==> src/rtl/mult32x32_fast_fsm.sv <==
// mult32x32_fast_fsm
// Control sequencer for the 32x32 fast multiplier. Walks the 8-bit x 16-bit
// partial products of a*b in (b word outer, a byte inner) order and drives
// the arithmetic unit that accumulates them into its product register.
// Partial products that are known to be zero are skipped when ENABLE_SKIP=1:
// a[31:24]==0 drops every step with a byte index 3, b[31:16]==0 drops the
// whole upper b word.
//
// Ports
//   clk         rising-edge clock
//   reset       asynchronous, active-low reset
//   start       begin a multiplication; only looked at while idle
//   a_msb_is_0  a[31:24]==0, sampled on the start edge only
//   b_msw_is_0  b[31:16]==0, sampled on the start edge only
//   a_sel       byte of a used by the current step
//   b_sel       16-bit word of b used by the current step
//   shift_sel   byte shift of the current partial product (a_sel + 2*b_sel)
//   upd_prod    accumulate the shifted partial product this cycle
//   clr_prod    clear the product register (combinational on start)
//   busy        a partial-product step is running
//   done        single-cycle pulse; product register holds a*b
//   dbg_state   current FSM state encoding (IDLE=0, DONE=1, STEP=2)
//
// Handshake: start is a level request. It is honoured in any cycle where
// busy=0 (including the done cycle) and ignored while busy=1; nothing is
// queued. Operands must stay stable from the start cycle through done.
module mult32x32_fast_fsm #(
  parameter bit ENABLE_SKIP = 1'b1
) (
  input  logic       clk,
  input  logic       reset,
  input  logic       start,
  input  logic       a_msb_is_0,
  input  logic       b_msw_is_0,
  output logic [1:0] a_sel,
  output logic       b_sel,
  output logic [2:0] shift_sel,
  output logic       upd_prod,
  output logic       clr_prod,
  output logic       busy,
  output logic       done,
  output logic [1:0] dbg_state
);

  // DONE is the first idle cycle after the last step; it behaves exactly
  // like IDLE for start, but raises done.
  typedef enum logic [1:0] {
    S_IDLE = 2'd0,
    S_DONE = 2'd1,
    S_STEP = 2'd2
  } state_t;

  state_t     state_q, state_d;
  logic [1:0] i_q, i_d;
  logic       j_q, j_d;
  logic       skip_a3_q, skip_a3_d;
  logic       skip_b1_q, skip_b1_d;
  logic       last_i, last_j;

  always_ff @(posedge clk or negedge reset) begin
    if (!reset) begin
      state_q   <= S_IDLE;
      i_q       <= 2'd0;
      j_q       <= 1'b0;
      skip_a3_q <= 1'b0;
      skip_b1_q <= 1'b0;
    end else begin
      state_q   <= state_d;
      i_q       <= i_d;
      j_q       <= j_d;
      skip_a3_q <= skip_a3_d;
      skip_b1_q <= skip_b1_d;
    end
  end

  // Byte index 2 is the last one when the top byte of a is zero; word 0 is
  // the last one when the upper word of b is zero.
  assign last_i = (i_q == 2'd3) || (skip_a3_q && (i_q == 2'd2));
  assign last_j = j_q || skip_b1_q;

  always_comb begin
    state_d   = state_q;
    i_d       = i_q;
    j_d       = j_q;
    skip_a3_d = skip_a3_q;
    skip_b1_d = skip_b1_q;
    clr_prod  = 1'b0;
    case (state_q)
      S_IDLE, S_DONE: begin
        if (start) begin
          clr_prod  = 1'b1;
          skip_a3_d = ENABLE_SKIP & a_msb_is_0;
          skip_b1_d = ENABLE_SKIP & b_msw_is_0;
          i_d       = 2'd0;
          j_d       = 1'b0;
          state_d   = S_STEP;
        end else begin
          state_d = S_IDLE;
        end
      end
      S_STEP: begin
        if (last_i) begin
          i_d = 2'd0;
          if (last_j) begin
            // Indices return to 0 so the selects read 0 while idle.
            j_d     = 1'b0;
            state_d = S_DONE;
          end else begin
            j_d = 1'b1;
          end
        end else begin
          i_d = i_q + 2'd1;
        end
      end
      default: begin
        state_d = S_IDLE;
        i_d     = 2'd0;
        j_d     = 1'b0;
      end
    endcase
  end

  // Moore outputs straight from the state and index registers.
  assign busy      = (state_q == S_STEP);
  assign upd_prod  = busy;
  assign done      = (state_q == S_DONE);
  assign a_sel     = i_q;
  assign b_sel     = j_q;
  assign shift_sel = {1'b0, i_q} + {1'b0, j_q, 1'b0};
  assign dbg_state = state_q;

endmodule

==> config.mk <==
export PLATFORM = ihp-sg13g2
export DESIGN_NAME = mult32x32_fast_fsm
export DESIGN_NICKNAME = d
export VERILOG_FILES = /design/src/rtl/mult32x32_fast_fsm.sv
export SDC_FILE = /design/constraint.sdc
export NUM_CORES = 1
export LEC_CHECK = 0
export ABC_AREA = 0
export BUFFER_PORTS_ARGS = -buffer_cell sg13g2_buf_2
export CORE_AREA = 22 22 85 88
export CTS_BUF_LIST = sg13g2_buf_4
export CTS_CLUSTER_SIZE = 8
export DETAILED_ROUTE_END_ITERATION = 12
export DIE_AREA = 0 0 107 110
export GPL_ROUTABILITY_DRIVEN = 0
export PLACE_DENSITY = 0.44
export SETUP_SLACK_MARGIN = 0.15
export SYNTH_ARGS = -nofsm -noshare
export SYNTH_HDL_FRONTEND = slang
export SYNTH_SLANG_ARGS = --single-unit
==> constraint.sdc <==
create_clock -name clk -period 1.1 [get_ports clk]
set_clock_uncertainty 0.15 [all_clocks]
set_input_delay 0.22 -clock clk [delete_from_list [all_inputs] [get_ports clk]]
set_output_delay 0.22 -clock clk [all_outputs]
set_load 0.02 [all_outputs]
==> ihp-sg13g2_excerpts/config.mk <==
# From ihp-sg13g2/config.mk (excerpt)
# The design's config.mk overrides what is set with ?=.
export DONT_USE_CELLS += \
sg13g2_lgcp_1 \
sg13g2_sighold \
sg13g2_slgcp_1 \
sg13g2_dfrbp_2
export IO_PLACER_V ?= Metal2
export IO_PLACER_H ?= Metal3
export CORE_MARGIN ?= 17.5
export PLACE_DENSITY ?= 0.65
export MIN_ROUTING_LAYER    ?= Metal2
export MAX_ROUTING_LAYER    ?= Metal5
==> ihp-sg13g2_excerpts/tech.lef <==
# From ihp-sg13g2/lef/sg13g2_tech.lef (excerpt)
LAYER Metal2
  TYPE ROUTING ;
  DIRECTION VERTICAL ;
  PITCH 0.48 ;
  WIDTH 0.20 ;
END Metal2
LAYER Metal3
  TYPE ROUTING ;
  DIRECTION HORIZONTAL ;
  PITCH 0.42 ;
  WIDTH 0.20 ;
END Metal3
LAYER Metal4
  TYPE ROUTING ;
  DIRECTION VERTICAL ;
  PITCH 0.48 ;
  WIDTH 0.20 ;
END Metal4
LAYER Metal5
  TYPE ROUTING ;
  DIRECTION HORIZONTAL ;
  PITCH 0.42 ;
  WIDTH 0.20 ;
END Metal5
# From ihp-sg13g2/lef/sg13g2_stdcell.lef (excerpt)
SITE CoreSite
  CLASS CORE ;
  SIZE 0.48 BY 3.78 ;
END CoreSite
==> ihp-sg13g2_excerpts/setRC.tcl <==
# From ihp-sg13g2/setRC.tcl (excerpt)
# Resistance in kohm and capacitance in pF, per um of wire. Final timing uses extracted values instead.
set_layer_rc -layer Metal2 -resistance 2.53519E-03 -capacitance 1.69121E-04
set_layer_rc -layer Metal3 -resistance 1.54329E-03 -capacitance 1.82832E-04
set_layer_rc -layer Metal4 -resistance 6.31424E-04 -capacitance 1.66454E-04
set_layer_rc -layer Metal5 -resistance 6.84051E-04 -capacitance 8.57431E-05
set_wire_rc -signal -resistance 2.07259E-03 -capacitance 1.73072E-04
set_wire_rc -clock -resistance 2.48603E-03 -capacitance 1.44812E-04
==> ihp-sg13g2_excerpts/cells.lib <==
/* Parts of the Liberty data used for synthesis and timing (excerpt, values as in the source).
   Cells: for some kinds of gate, the type with the most instances after synthesis (run 1). Some
   cells of the worst setup path after synthesis (run 1) are included. Delay tables are given for
   some arcs of that path. Other cells, attributes and tables are omitted. */
/* ihp-sg13g2/lib/sg13g2_stdcell_typ_1p20V_25C.lib */
library (sg13g2_stdcell_typ_1p20V_25C) {
  delay_model : table_lookup;
  capacitive_load_unit (1,pf);
  leakage_power_unit : "1pW";
  time_unit : "1ns";
  voltage_unit : "1V";
  nom_temperature : 25;
  nom_voltage : 1.2;
  operating_conditions (sg13g2_stdcell_typ_1p20V_25C) {
    process : 1;
    temperature : 25;
    voltage : 1.2;
  }
  lu_table_template (TIMING_DELAY_7x7ds1) {
    variable_1 : input_net_transition;
    variable_2 : total_output_net_capacitance;
  }
  cell (sg13g2_buf_1) {
    area : 7.2576;
    pin (X) {
      direction : "output";
      function : "A";
      timing () {
        related_pin : "A";
        timing_sense : positive_unate;
        timing_type : combinational;
        cell_rise (TIMING_DELAY_7x7ds1) {
          index_1 ("0.0186, 0.0966, 0.174, 0.3294, 0.6408, 1.263, 2.5074");
          index_2 ("0.001, 0.0234, 0.039, 0.0648, 0.108, 0.18, 0.3");
          values ( \
            "0.0497009, 0.115315, 0.158891, 0.230819, 0.350969, 0.551218, 0.884669", \
            "0.0829743, 0.149228, 0.192875, 0.26469, 0.385024, 0.585176, 0.91895", \
            "0.103788, 0.170779, 0.214343, 0.286279, 0.406452, 0.606907, 0.940268", \
            "0.132908, 0.202704, 0.246186, 0.317797, 0.437829, 0.63809, 0.971759", \
            "0.172056, 0.249008, 0.292117, 0.363637, 0.483223, 0.683356, 1.01661", \
            "0.224761, 0.315172, 0.358203, 0.429152, 0.5489, 0.747993, 1.08054", \
            "0.295565, 0.406667, 0.45348, 0.525325, 0.64542, 0.845755, 1.1786" \
          );
        }
      }
    }
    pin (A) {
      direction : "input";
      capacitance : 0.00226339;
    }
  }
  cell (sg13g2_dfrbpq_1) {
    area : 48.9888;
    cell_leakage_power : 510.516;
    pin (Q) {
      direction : "output";
      function : "IQ";
      timing () {
        related_pin : "CLK";
        timing_sense : non_unate;
        timing_type : rising_edge;
        cell_rise (TIMING_DELAY_7x7ds1) {
          index_1 ("0.0186, 0.0966, 0.174, 0.3294, 0.6408, 1.263, 2.5074");
          index_2 ("0.001, 0.0234, 0.039, 0.0648, 0.108, 0.18, 0.3");
          values ( \
            "0.156312, 0.221556, 0.264872, 0.336742, 0.456284, 0.655461, 0.98727", \
            "0.193883, 0.259702, 0.303134, 0.374646, 0.494267, 0.693571, 1.02603", \
            "0.219552, 0.28525, 0.328671, 0.400172, 0.519756, 0.718981, 1.05283", \
            "0.258003, 0.323679, 0.367198, 0.438686, 0.558207, 0.75734, 1.0894", \
            "0.313349, 0.378983, 0.422406, 0.494019, 0.613563, 0.812697, 1.14462", \
            "0.389671, 0.455303, 0.498808, 0.570266, 0.689911, 0.889149, 1.22102", \
            "0.492522, 0.55849, 0.601935, 0.673454, 0.793027, 0.992345, 1.32417" \
          );
        }
      }
    }
    pin (CLK) {
      direction : "input";
      capacitance : 0.00276968;
    }
    pin (D) {
      direction : "input";
      capacitance : 0.00141962;
    }
    pin (RESET_B) {
      direction : "input";
      capacitance : 0.00508666;
    }
    ff (IQ,IQN) {
      clear : "RESET_B'";
      clocked_on : "CLK";
      next_state : "D";
    }
  }
  cell (sg13g2_inv_1) {
    area : 5.4432;
    pin (Y) {
      direction : "output";
      function : "!(A)";
      timing () {
        related_pin : "A";
        timing_sense : negative_unate;
        timing_type : combinational;
        cell_rise (TIMING_DELAY_7x7ds1) {
          index_1 ("0.0186, 0.0966, 0.174, 0.3294, 0.6408, 1.263, 2.5074");
          index_2 ("0.001, 0.0234, 0.039, 0.0648, 0.108, 0.18, 0.3");
          values ( \
            "0.0205647, 0.0848969, 0.128137, 0.199515, 0.318905, 0.518173, 0.849492", \
            "0.0398334, 0.127379, 0.172342, 0.243951, 0.363448, 0.563548, 0.894211", \
            "0.0494593, 0.16103, 0.211237, 0.285953, 0.405855, 0.604919, 0.93662", \
            "0.06145, 0.213087, 0.276414, 0.363301, 0.491278, 0.693125, 1.02497", \
            "0.0755205, 0.288689, 0.374069, 0.487653, 0.64212, 0.86334, 1.20383", \
            "0.0904964, 0.386189, 0.508826, 0.663145, 0.869187, 1.1435, 1.52963", \
            "0.103076, 0.507299, 0.680755, 0.904929, 1.19043, 1.56201, 2.05537" \
          );
        }
      }
    }
    pin (A) {
      direction : "input";
      capacitance : 0.00286745;
    }
  }
  cell (sg13g2_nor2_1) {
    area : 7.2576;
    cell_leakage_power : 82.9235;
    pin (Y) {
      direction : "output";
      function : "!(A+B)";
    }
    pin (A) {
      direction : "input";
      capacitance : 0.00304068;
    }
    pin (B) {
      direction : "input";
      capacitance : 0.00291906;
    }
  }
  cell (sg13g2_o21ai_1) {
    area : 9.072;
    cell_leakage_power : 126.64;
    pin (Y) {
      direction : "output";
      function : "!((A1+A2)*B1)";
    }
    pin (A1) {
      direction : "input";
      capacitance : 0.00337155;
    }
    pin (A2) {
      direction : "input";
      capacitance : 0.0033406;
    }
    pin (B1) {
      direction : "input";
      capacitance : 0.00320963;
    }
  }
}
Cells and area after synthesis (run 1), for the excerpt's cell types
Cells by type
  dfrbpq_1: number 7, total area 342.9 um2
  o21ai_1: number 4, total area 36.3 um2
  nor2_1: number 3, total area 21.8 um2
  buf_1: number 2, total area 14.5 um2
  inv_1: number 2, total area 10.9 um2
  types not in the excerpt (11): number 16, total area 174.2 um2
  total: number 34, total area 600.6 um2

Slew, load and delay along the worst setup path after synthesis (run 1)
Ideal clock, no wire load.
Launch
  path kind: register -> output
  launch clock arrival: 0.0000 ns
Arcs
  dfrbpq_1: arc CLK->Q, transitions rise->rise, input transition 0.0000 ns, output load 0.0321 pF, cell delay 0.2367 ns, output arrival 0.2367 ns
  nand2b_1: arc B->Y, transitions rise->fall, input transition 0.1381 ns, output load 0.0088 pF, cell delay 0.1092 ns, output arrival 0.3459 ns
  inv_1: arc A->Y, transitions fall->rise, input transition 0.0762 ns, output load 0.0373 pF, cell delay 0.1560 ns, output arrival 0.5019 ns
  buf_1: arc A->X, transitions rise->rise, input transition 0.1604 ns, output load 0.0200 pF, cell delay 0.1568 ns, output arrival 0.6587 ns
At the end point
  data arrival time: 0.6587 ns
  data required time: 0.7300 ns
  path slack: 0.0713 ns

==> results of run 1 <==
[cell usage after synthesis]
master	count	area share (%)
a21o_1	2	4.2
a21oi_1	1	1.5
and2_1	1	1.5
buf_1	2	2.4
dfrbpq_1	7	57
inv_1	2	1.8
mux2_1	2	6.0
nand2_1	2	2.4
nand2b_1	2	3.0
nand3_1	1	1.5
nor2_1	3	3.6
nor2b_1	2	3.0
nor3_1	1	1.5
nor4_1	1	1.8
o21ai_1	4	6.0
xor2_1	1	2.4
[where the power goes]
| group | switching, uW | internal, uW |
|---|---|---|
| Sequential | 54.2 | 498 |
| Combinational | 329 | 407 |
| Clock | 59.2 | 102 |
[area by class of cell]
class | count | area (um^2) | share of cell area (%)
inverter | 2 | 16.33 | 1.604
clock inverter | 1 | 5.443 | 0.5348
clock buffer | 3 | 43.55 | 4.278
timing repair buffer | 30 | 350.2 | 34.40
sequential | 7 | 350.2 | 34.40
multi-input combinational | 23 | 252.2 | 24.78
[cells in the final DEF, fill, tap and decap left out, types with 2 or more instances in the layout]
| master | synthesis | layout |
|---|---|---|
| buf_2 | 0 | 15 |
| mux2_1 | 2 | 2 |
| a21o_1 | 2 | 2 |
| dfrbpq_1 | 7 | 3 |
| buf_8 | 0 | 6 |
| o21ai_1 | 4 | 4 |
| nor2_1 | 3 | 3 |
| dfrbpq_2 | 0 | 4 |
| inv_1 | 2 | 2 |
| nand2_1 | 2 | 2 |
| buf_4 | 0 | 4 |
| buf_1 | 2 | 8 |
[through the flow]
| stage | cells | util [%] | total power (uW) | worst slack [ns] | hold slack, ns |
|---|---|---|---|---|---|
| finish | 66 | 25.19 | 1450 | 0.1309 | 0.09713 |
| global route | 66 | 25.19 | 1531 | 0.08356 | 0.08822 |
| CTS | 62 | 22.77 | 1334 | 0.1131 | 0.09511 |
| detailed placement | 49 | 18.32 | 1001 | 0.1105 | 0.1765 |
| global placement | 49 | 18.32 | 994.9 | 0.1391 | 0.1779 |
| floorplan | 34 | - | 832.3 | 0.1360 | 0.1599 |
[what timing repair did]
action                                  CTS  global route
setup buffers                             9             4
resized for setup                        10             8
endpoints found under the setup margin    8            10
pin swaps                                 0             4
[final timing paths]
path                                     startpoint                       end  slack (ns)  cells past startpoint
max                        dbg_state[0]$_DFFE_PN0P_                      busy        0.13                      3
min                                      a_msb_is_0     skip_a3_q$_DFFE_PN0P_         0.1                      2
max reg2reg                    a_sel[1]$_DFFE_PN0P_         b_sel$_DFFE_PN0P_        0.14                      5
min reg2reg                   skip_a3_q$_DFFE_PN0P_     skip_a3_q$_DFFE_PN0P_        0.18                      1
max in group asynchronous                     reset      a_sel[1]$_DFFE_PN0P_        0.62                      1
min in group asynchronous                     reset  dbg_state[1]$_DFFE_PN0P_        0.15                      1
[cells by family (layout without fill, tap and decap cells)]
family	Yosys count	count (layout)	synth area share (%)
AOI/OAI and AO/OA	7	7	11.78
xor gates and xnor gates	1	1	2.417
buffers and inverters	4	36	4.230
DFF	7	7	57.10
muxes	2	2	6.042
and+or+nand+nor	13	13	18.43
[registers in the layout, indices dropped and copies added, names as in the netlist]
| register | cells |
|---|---|
| a_sel | 2 |
| skip_b1_q | 1 |
| skip_a3_q | 1 |
| dbg_state | 2 |
| b_sel | 1 |
[worst max-delay path, cell delays in order, from the launching register on]
cell and delay, ns:
dfrbpq_2 0.19, nand2b_2 0.13, inv_4 0.05, buf_8 0.07
[layer usage]
metal / wire [um] / vias to the layer above
Metal3: 692 / 4
Metal1: - / 182
Metal4: 13 / 0
Metal2: 855 / 122
Metal5: 0 / -
==> flow_summary.json, run 1 <==
{
  "outcome": "complete, no violations",
  "routed_wl_um": 1561,
  "firstDrtPassIters": 4,
  "drc": 0,
  "final_area_um2": 1018,
  "first_iter_violations": 11,
  "grt_pass1_wl_um": 2217,
  "syn_nets": 39,
  "layout-drive-gt1-share_pct": 50.00,
  "antenna_found_initial": 0,
  "globalRouteOverflowTotal": 0,
  "crit_fanout": 3,
  "nWellTaps": 0,
  "final_max_slew_viol_count": 0,
  "min_path_type": "in -> reg",
  "start_kind": "register",
  "syn-cell-area_um2": 600.6,
  "diodes": 0,
  "fp.dieArea_um2": 11770,
  "cts_tree": "done",
  "ios": 17,
  "die_h_um": 110,
  "slew_headroom_pct": 92.96,
  "yosysWarnings": 1,
  "ir_worst_vdd_uv": 9171,
  "grt_util_metal3_pct": 3.567,
  "metal4_usage_pct": 0,
  "cts_buffers": 3,
  "avgViaCountPerCell": 4.667,
  "cts_root_buffer": "buf_4",
  "cts_max_level": 1,
  "syn_avg_cell_area_um2": 17.66,
  "cts_hold_buf": 0,
  "nFillCells": 293,
  "pwr_density_cell_nw_per_um2": 1425,
  "ant_nets": 0,
  "cp-end-kind": "output pin",
  "worstPathArrival_ns": 0.60,
  "busiest_layer": "Metal2",
  "initial_core_util_pct": 14.86,
  "crit_type": "reg -> out",
  "die_w_um": 107,
  "vias": 308,
  "core_um2": 4041,
  "cts_sinks": 7,
  "fin_nets": 72,
  "postPlaceCellArea_um2": 740.3,
  "clock_latency_ns": 0.16,
  "crit_required_ns": 0.73,
  "fin_crit_sh_pct": 88.10,
  "fin_crit_ns": 0.9691,
  "grt.total_usage_pct": 1.977,
  "std_cell_rows": 17,
  "yosysUniqueCellTypes": 16,
  "drv_cap": 0,
  "tightestPinTransition_ns": 0.1765,
  "final_hold_viol_count": 0,
  "post_drt_wl_per_cell_um": 23.65,
  "grt_pass1_vias": 322,
  "grtUsagemetal2_pct": 4.412,
  "clk_pin_slew_worst_paths_ns": 0.03,
  "area_growth_pct": 69.49,
  "rsz0062_at_grt": "yes",
  "dp_hpwl_um": 1126,
  "setup_viol_count_final": 0,
  "yosysSeqAreaShare_pct": 57.10,
  "synth-seq-cells": 7,
  "drv_fanout": 0,
  "syn_inst": 34,
  "cts_buffer_depth": 2,
  "io_buffers": 16,
  "max_clock_freq_ghz": 1.032,
  "p_leak_uw": 0.1951,
  "grt_max_degree": 8,
  "finalSetupTns_ns": 0
}
(Power assumes the default switching activity.)
==> run 2, diff against run 1 <==
--- a/config.mk
+++ b/config.mk
@@ -5,15 +5,15 @@
 export SDC_FILE = /design/constraint.sdc
 export NUM_CORES = 1
 export LEC_CHECK = 0
-export ABC_AREA = 0
+export ABC_AREA = 1
 export BUFFER_PORTS_ARGS = -buffer_cell sg13g2_buf_2
 export CORE_AREA = 22 22 85 88
-export CTS_BUF_LIST = sg13g2_buf_4
+export CTS_BUF_LIST = sg13g2_buf_8
 export CTS_CLUSTER_SIZE = 8
 export DETAILED_ROUTE_END_ITERATION = 12
 export DIE_AREA = 0 0 107 110
 export GPL_ROUTABILITY_DRIVEN = 0
-export PLACE_DENSITY = 0.44
+export PLACE_DENSITY = 0.45
 export SETUP_SLACK_MARGIN = 0.15
 export SYNTH_ARGS = -nofsm -noshare
 export SYNTH_HDL_FRONTEND = slang
==> constraint.sdc (replaced) <==
create_clock -name clk -period 1.1 [get_ports clk]
set_clock_uncertainty 0.15 [all_clocks]
set_input_delay 0.165 -clock clk [delete_from_list [all_inputs] [get_ports clk]]
set_output_delay 0.165 -clock clk [all_outputs]
set_load 0.02 [all_outputs]
==> run 2 against run 1 <==
Effect of this change:
- sequential share of layout area is 7.0 points higher
- largest cell class unchanged
- critical path depth is 1 lower
- sequential cell count stayed put
- cell count is 12% lower
==> flow_summary.json, run 2 <==
{
  "mostFrequentLayoutCell": "buf_2",
  "ios": 17,
  "cts_sinks": 7,
  "routed_wl_um": 1331,
  "cts_hold_buf": 0,
  "start_kind": "register",
  "cts_resized": 0,
  "globalRouteOverflowTotal": 0,
  "synth_common_cells": "nand2_1, dfrbpq_1, inv_1",
  "avgViaCountPerCell": 4.724,
  "cp-end-kind": "output pin",
  "fin_crit_ns": 0.9017,
  "io_buffers": 16,
  "fin_crit_sh_pct": 81.97,
  "grt.total_usage_pct": 1.797,
  "cts_buffers": 3,
  "syn_inst": 40,
  "drv_fanout": 0,
  "total_power_uw": 1358,
  "yosysSeqAreaShare_pct": 54.95,
  "setup_viol_count_final": 0,
  "diodes": 0,
  "synth_ff_type": "dfrbpq_1",
  "cts_buffer_depth": 2,
  "netlist.area_leader.share_pct": 54.95,
  "pwr_density_cell_nw_per_um2": 1630,
  "path_cells": "xor2_1 -> buf_2",
  "area_growth_pct": 33.43,
  "die_w_um": 107,
  "firstDrtPassIters": 4,
  "cts_setup_buffers": 0,
  "cts_tree": "done",
  "grt_pass1_wl_um": 1951,
  "vias": 274,
  "syn_avg_cell_area_um2": 15.60,
  "slowest_delay_ns": 0.22,
  "outcome": "complete, no violations",
  "slowest_stage": "dfrbpq_1",
  "max_clock_freq_ghz": 1.109,
  "cts_root_buffer": "buf_8",
  "grt_pass1_vias": 279,
  "drv_cap": 0,
  "final_hold_viol_count": 0,
  "core_um2": 4041,
  "synth-seq-cells": 7,
  "die_h_um": 110,
  "cts_max_level": 1,
  "tightestPinTransition_ns": 0.1167,
  "yosysTopAreaCell": "dfrbpq_1",
  "post_drt_wl_per_cell_um": 22.95,
  "layout-drive-gt1-share_pct": 41.38,
  "dp_hpwl_um": 1071,
  "ant_nets": 0,
  "crit_family": "flip-flops",
  "antenna_found_initial": 0,
  "finalSetupTns_ns": 0,
  "min_path_type": "in -> reg",
  "crit_fanout": 5,
  "slew_headroom_pct": 95.35,
  "clock_latency_ns": 0.12,
  "mostFrequentLayoutCells": "buf_2, nand2_1, inv_1",
  "p_leak_uw": 0.2025,
  "ir_worst_vdd_uv": 4581,
  "initial_core_util_pct": 15.45,
  "synth_area_leaders": "dfrbpq_1, nand2_1, inv_1",
  "syn_nets": 45,
  "yosysUniqueCellTypes": 18,
  "rsz0062_at_grt": "no",
  "yosysWarnings": 1,
  "crit_type": "reg -> out",
  "nWellTaps": 0,
  "final_max_slew_viol_count": 0,
  "grt_max_degree": 8,
  "fin_nets": 64,
  "drc": 0,
  "crit_required_ns": 0.78,
  "worstPathArrival_ns": 0.59,
  "std_cell_rows": 17,
  "first_iter_violations": 22,
  "clk_pin_slew_worst_paths_ns": 0.02,
  "synth_most_common_cell": "nand2_1",
  "cp_num_buf_inv": 1,
  "syn-cell-area_um2": 624.2,
  "fp.dieArea_um2": 11770
}
run 2: power breakdown:
part	switching [uW]	internal [uW]	total, uW
clock network	75.9	203	279
registers	65.8	513	578
logic	293	207	500
total	435	923	1360
run 2: final cells by class:
| cell class | instances | area (um^2) |
|---|---|---|
| fill | 299 | 3208 |
| timing repair buffer | 16 | 145.2 |
| inverter | 8 | 48.99 |
| multi-input combinational | 23 | 217.7 |
| clock buffer | 3 | 70.76 |
| clock inverter | 1 | 5.443 |
| sequential | 7 | 344.7 |
run 2: cell families (layout without fill, tap and decap cells):
| logic type | after synthesis | in the layout | synth area share (%) |
|---|---|---|---|
| AND/OR/NAND/NOR | 18 | 18 | 25.00 |
| multiplexers | 1 | 1 | 2.907 |
| AO/OA/AOI/OAI | 3 | 3 | 4.645 |
| flip-flops | 7 | 7 | 54.95 |
| XOR/XNOR | 1 | 1 | 2.326 |
| buffers and inverters | 10 | 28 | 10.18 |
run 2: layer usage:
layer   track usage [%]  up-vias  routed length, um
Metal4                0        0                 29
Metal2            4.208      109                702
Metal3            3.089        4                598
Metal1                -      161                  -
Metal5                0        -                  0
run 2: final timing paths:
check,from,endpoint,cells after the start,slack (ns)
min in group asynchronous,reset,dbg_state[1]$_DFFE_PN0P_,1,0.14
min reg2reg,skip_a3_q$_DFFE_PN0P_,skip_a3_q$_DFFE_PN0P_,2,0.15
max reg2reg,a_sel[0]$_DFFE_PN0P_,b_sel$_DFFE_PN0P_,7,0.25
min,a_msb_is_0,skip_a3_q$_DFFE_PN0P_,3,0.06
max,a_sel[1]$_DFFE_PN0P_,shift_sel[1],2,0.20
max in group asynchronous,reset,dbg_state[0]$_DFFE_PN0P_,1,0.64
run 2: worst min-delay path, stage by stage:
cell and delay, ns:
buf_2 0.06, nand2_1 0.04, o21ai_1 0.04
run 2: through the flow:
stage / hold slack, ns / util, % / setup WS [ns] / cells / instance area [um^2]
after CTS: 0.05316 / 20.57 / 0.1605 / 58 / 831.0
after global routing: 0.06642 / 20.61 / 0.1577 / 58 / 832.8
after global placement: 0.1455 / 18.68 / 0.2392 / 54 / 754.8
final: 0.05760 / 20.61 / 0.1983 / 58 / 832.8
after floorplan: 0.1120 / - / 0.1509 / 40 / 624.2
after detailed placement: 0.1498 / 18.68 / 0.2295 / 54 / 754.8
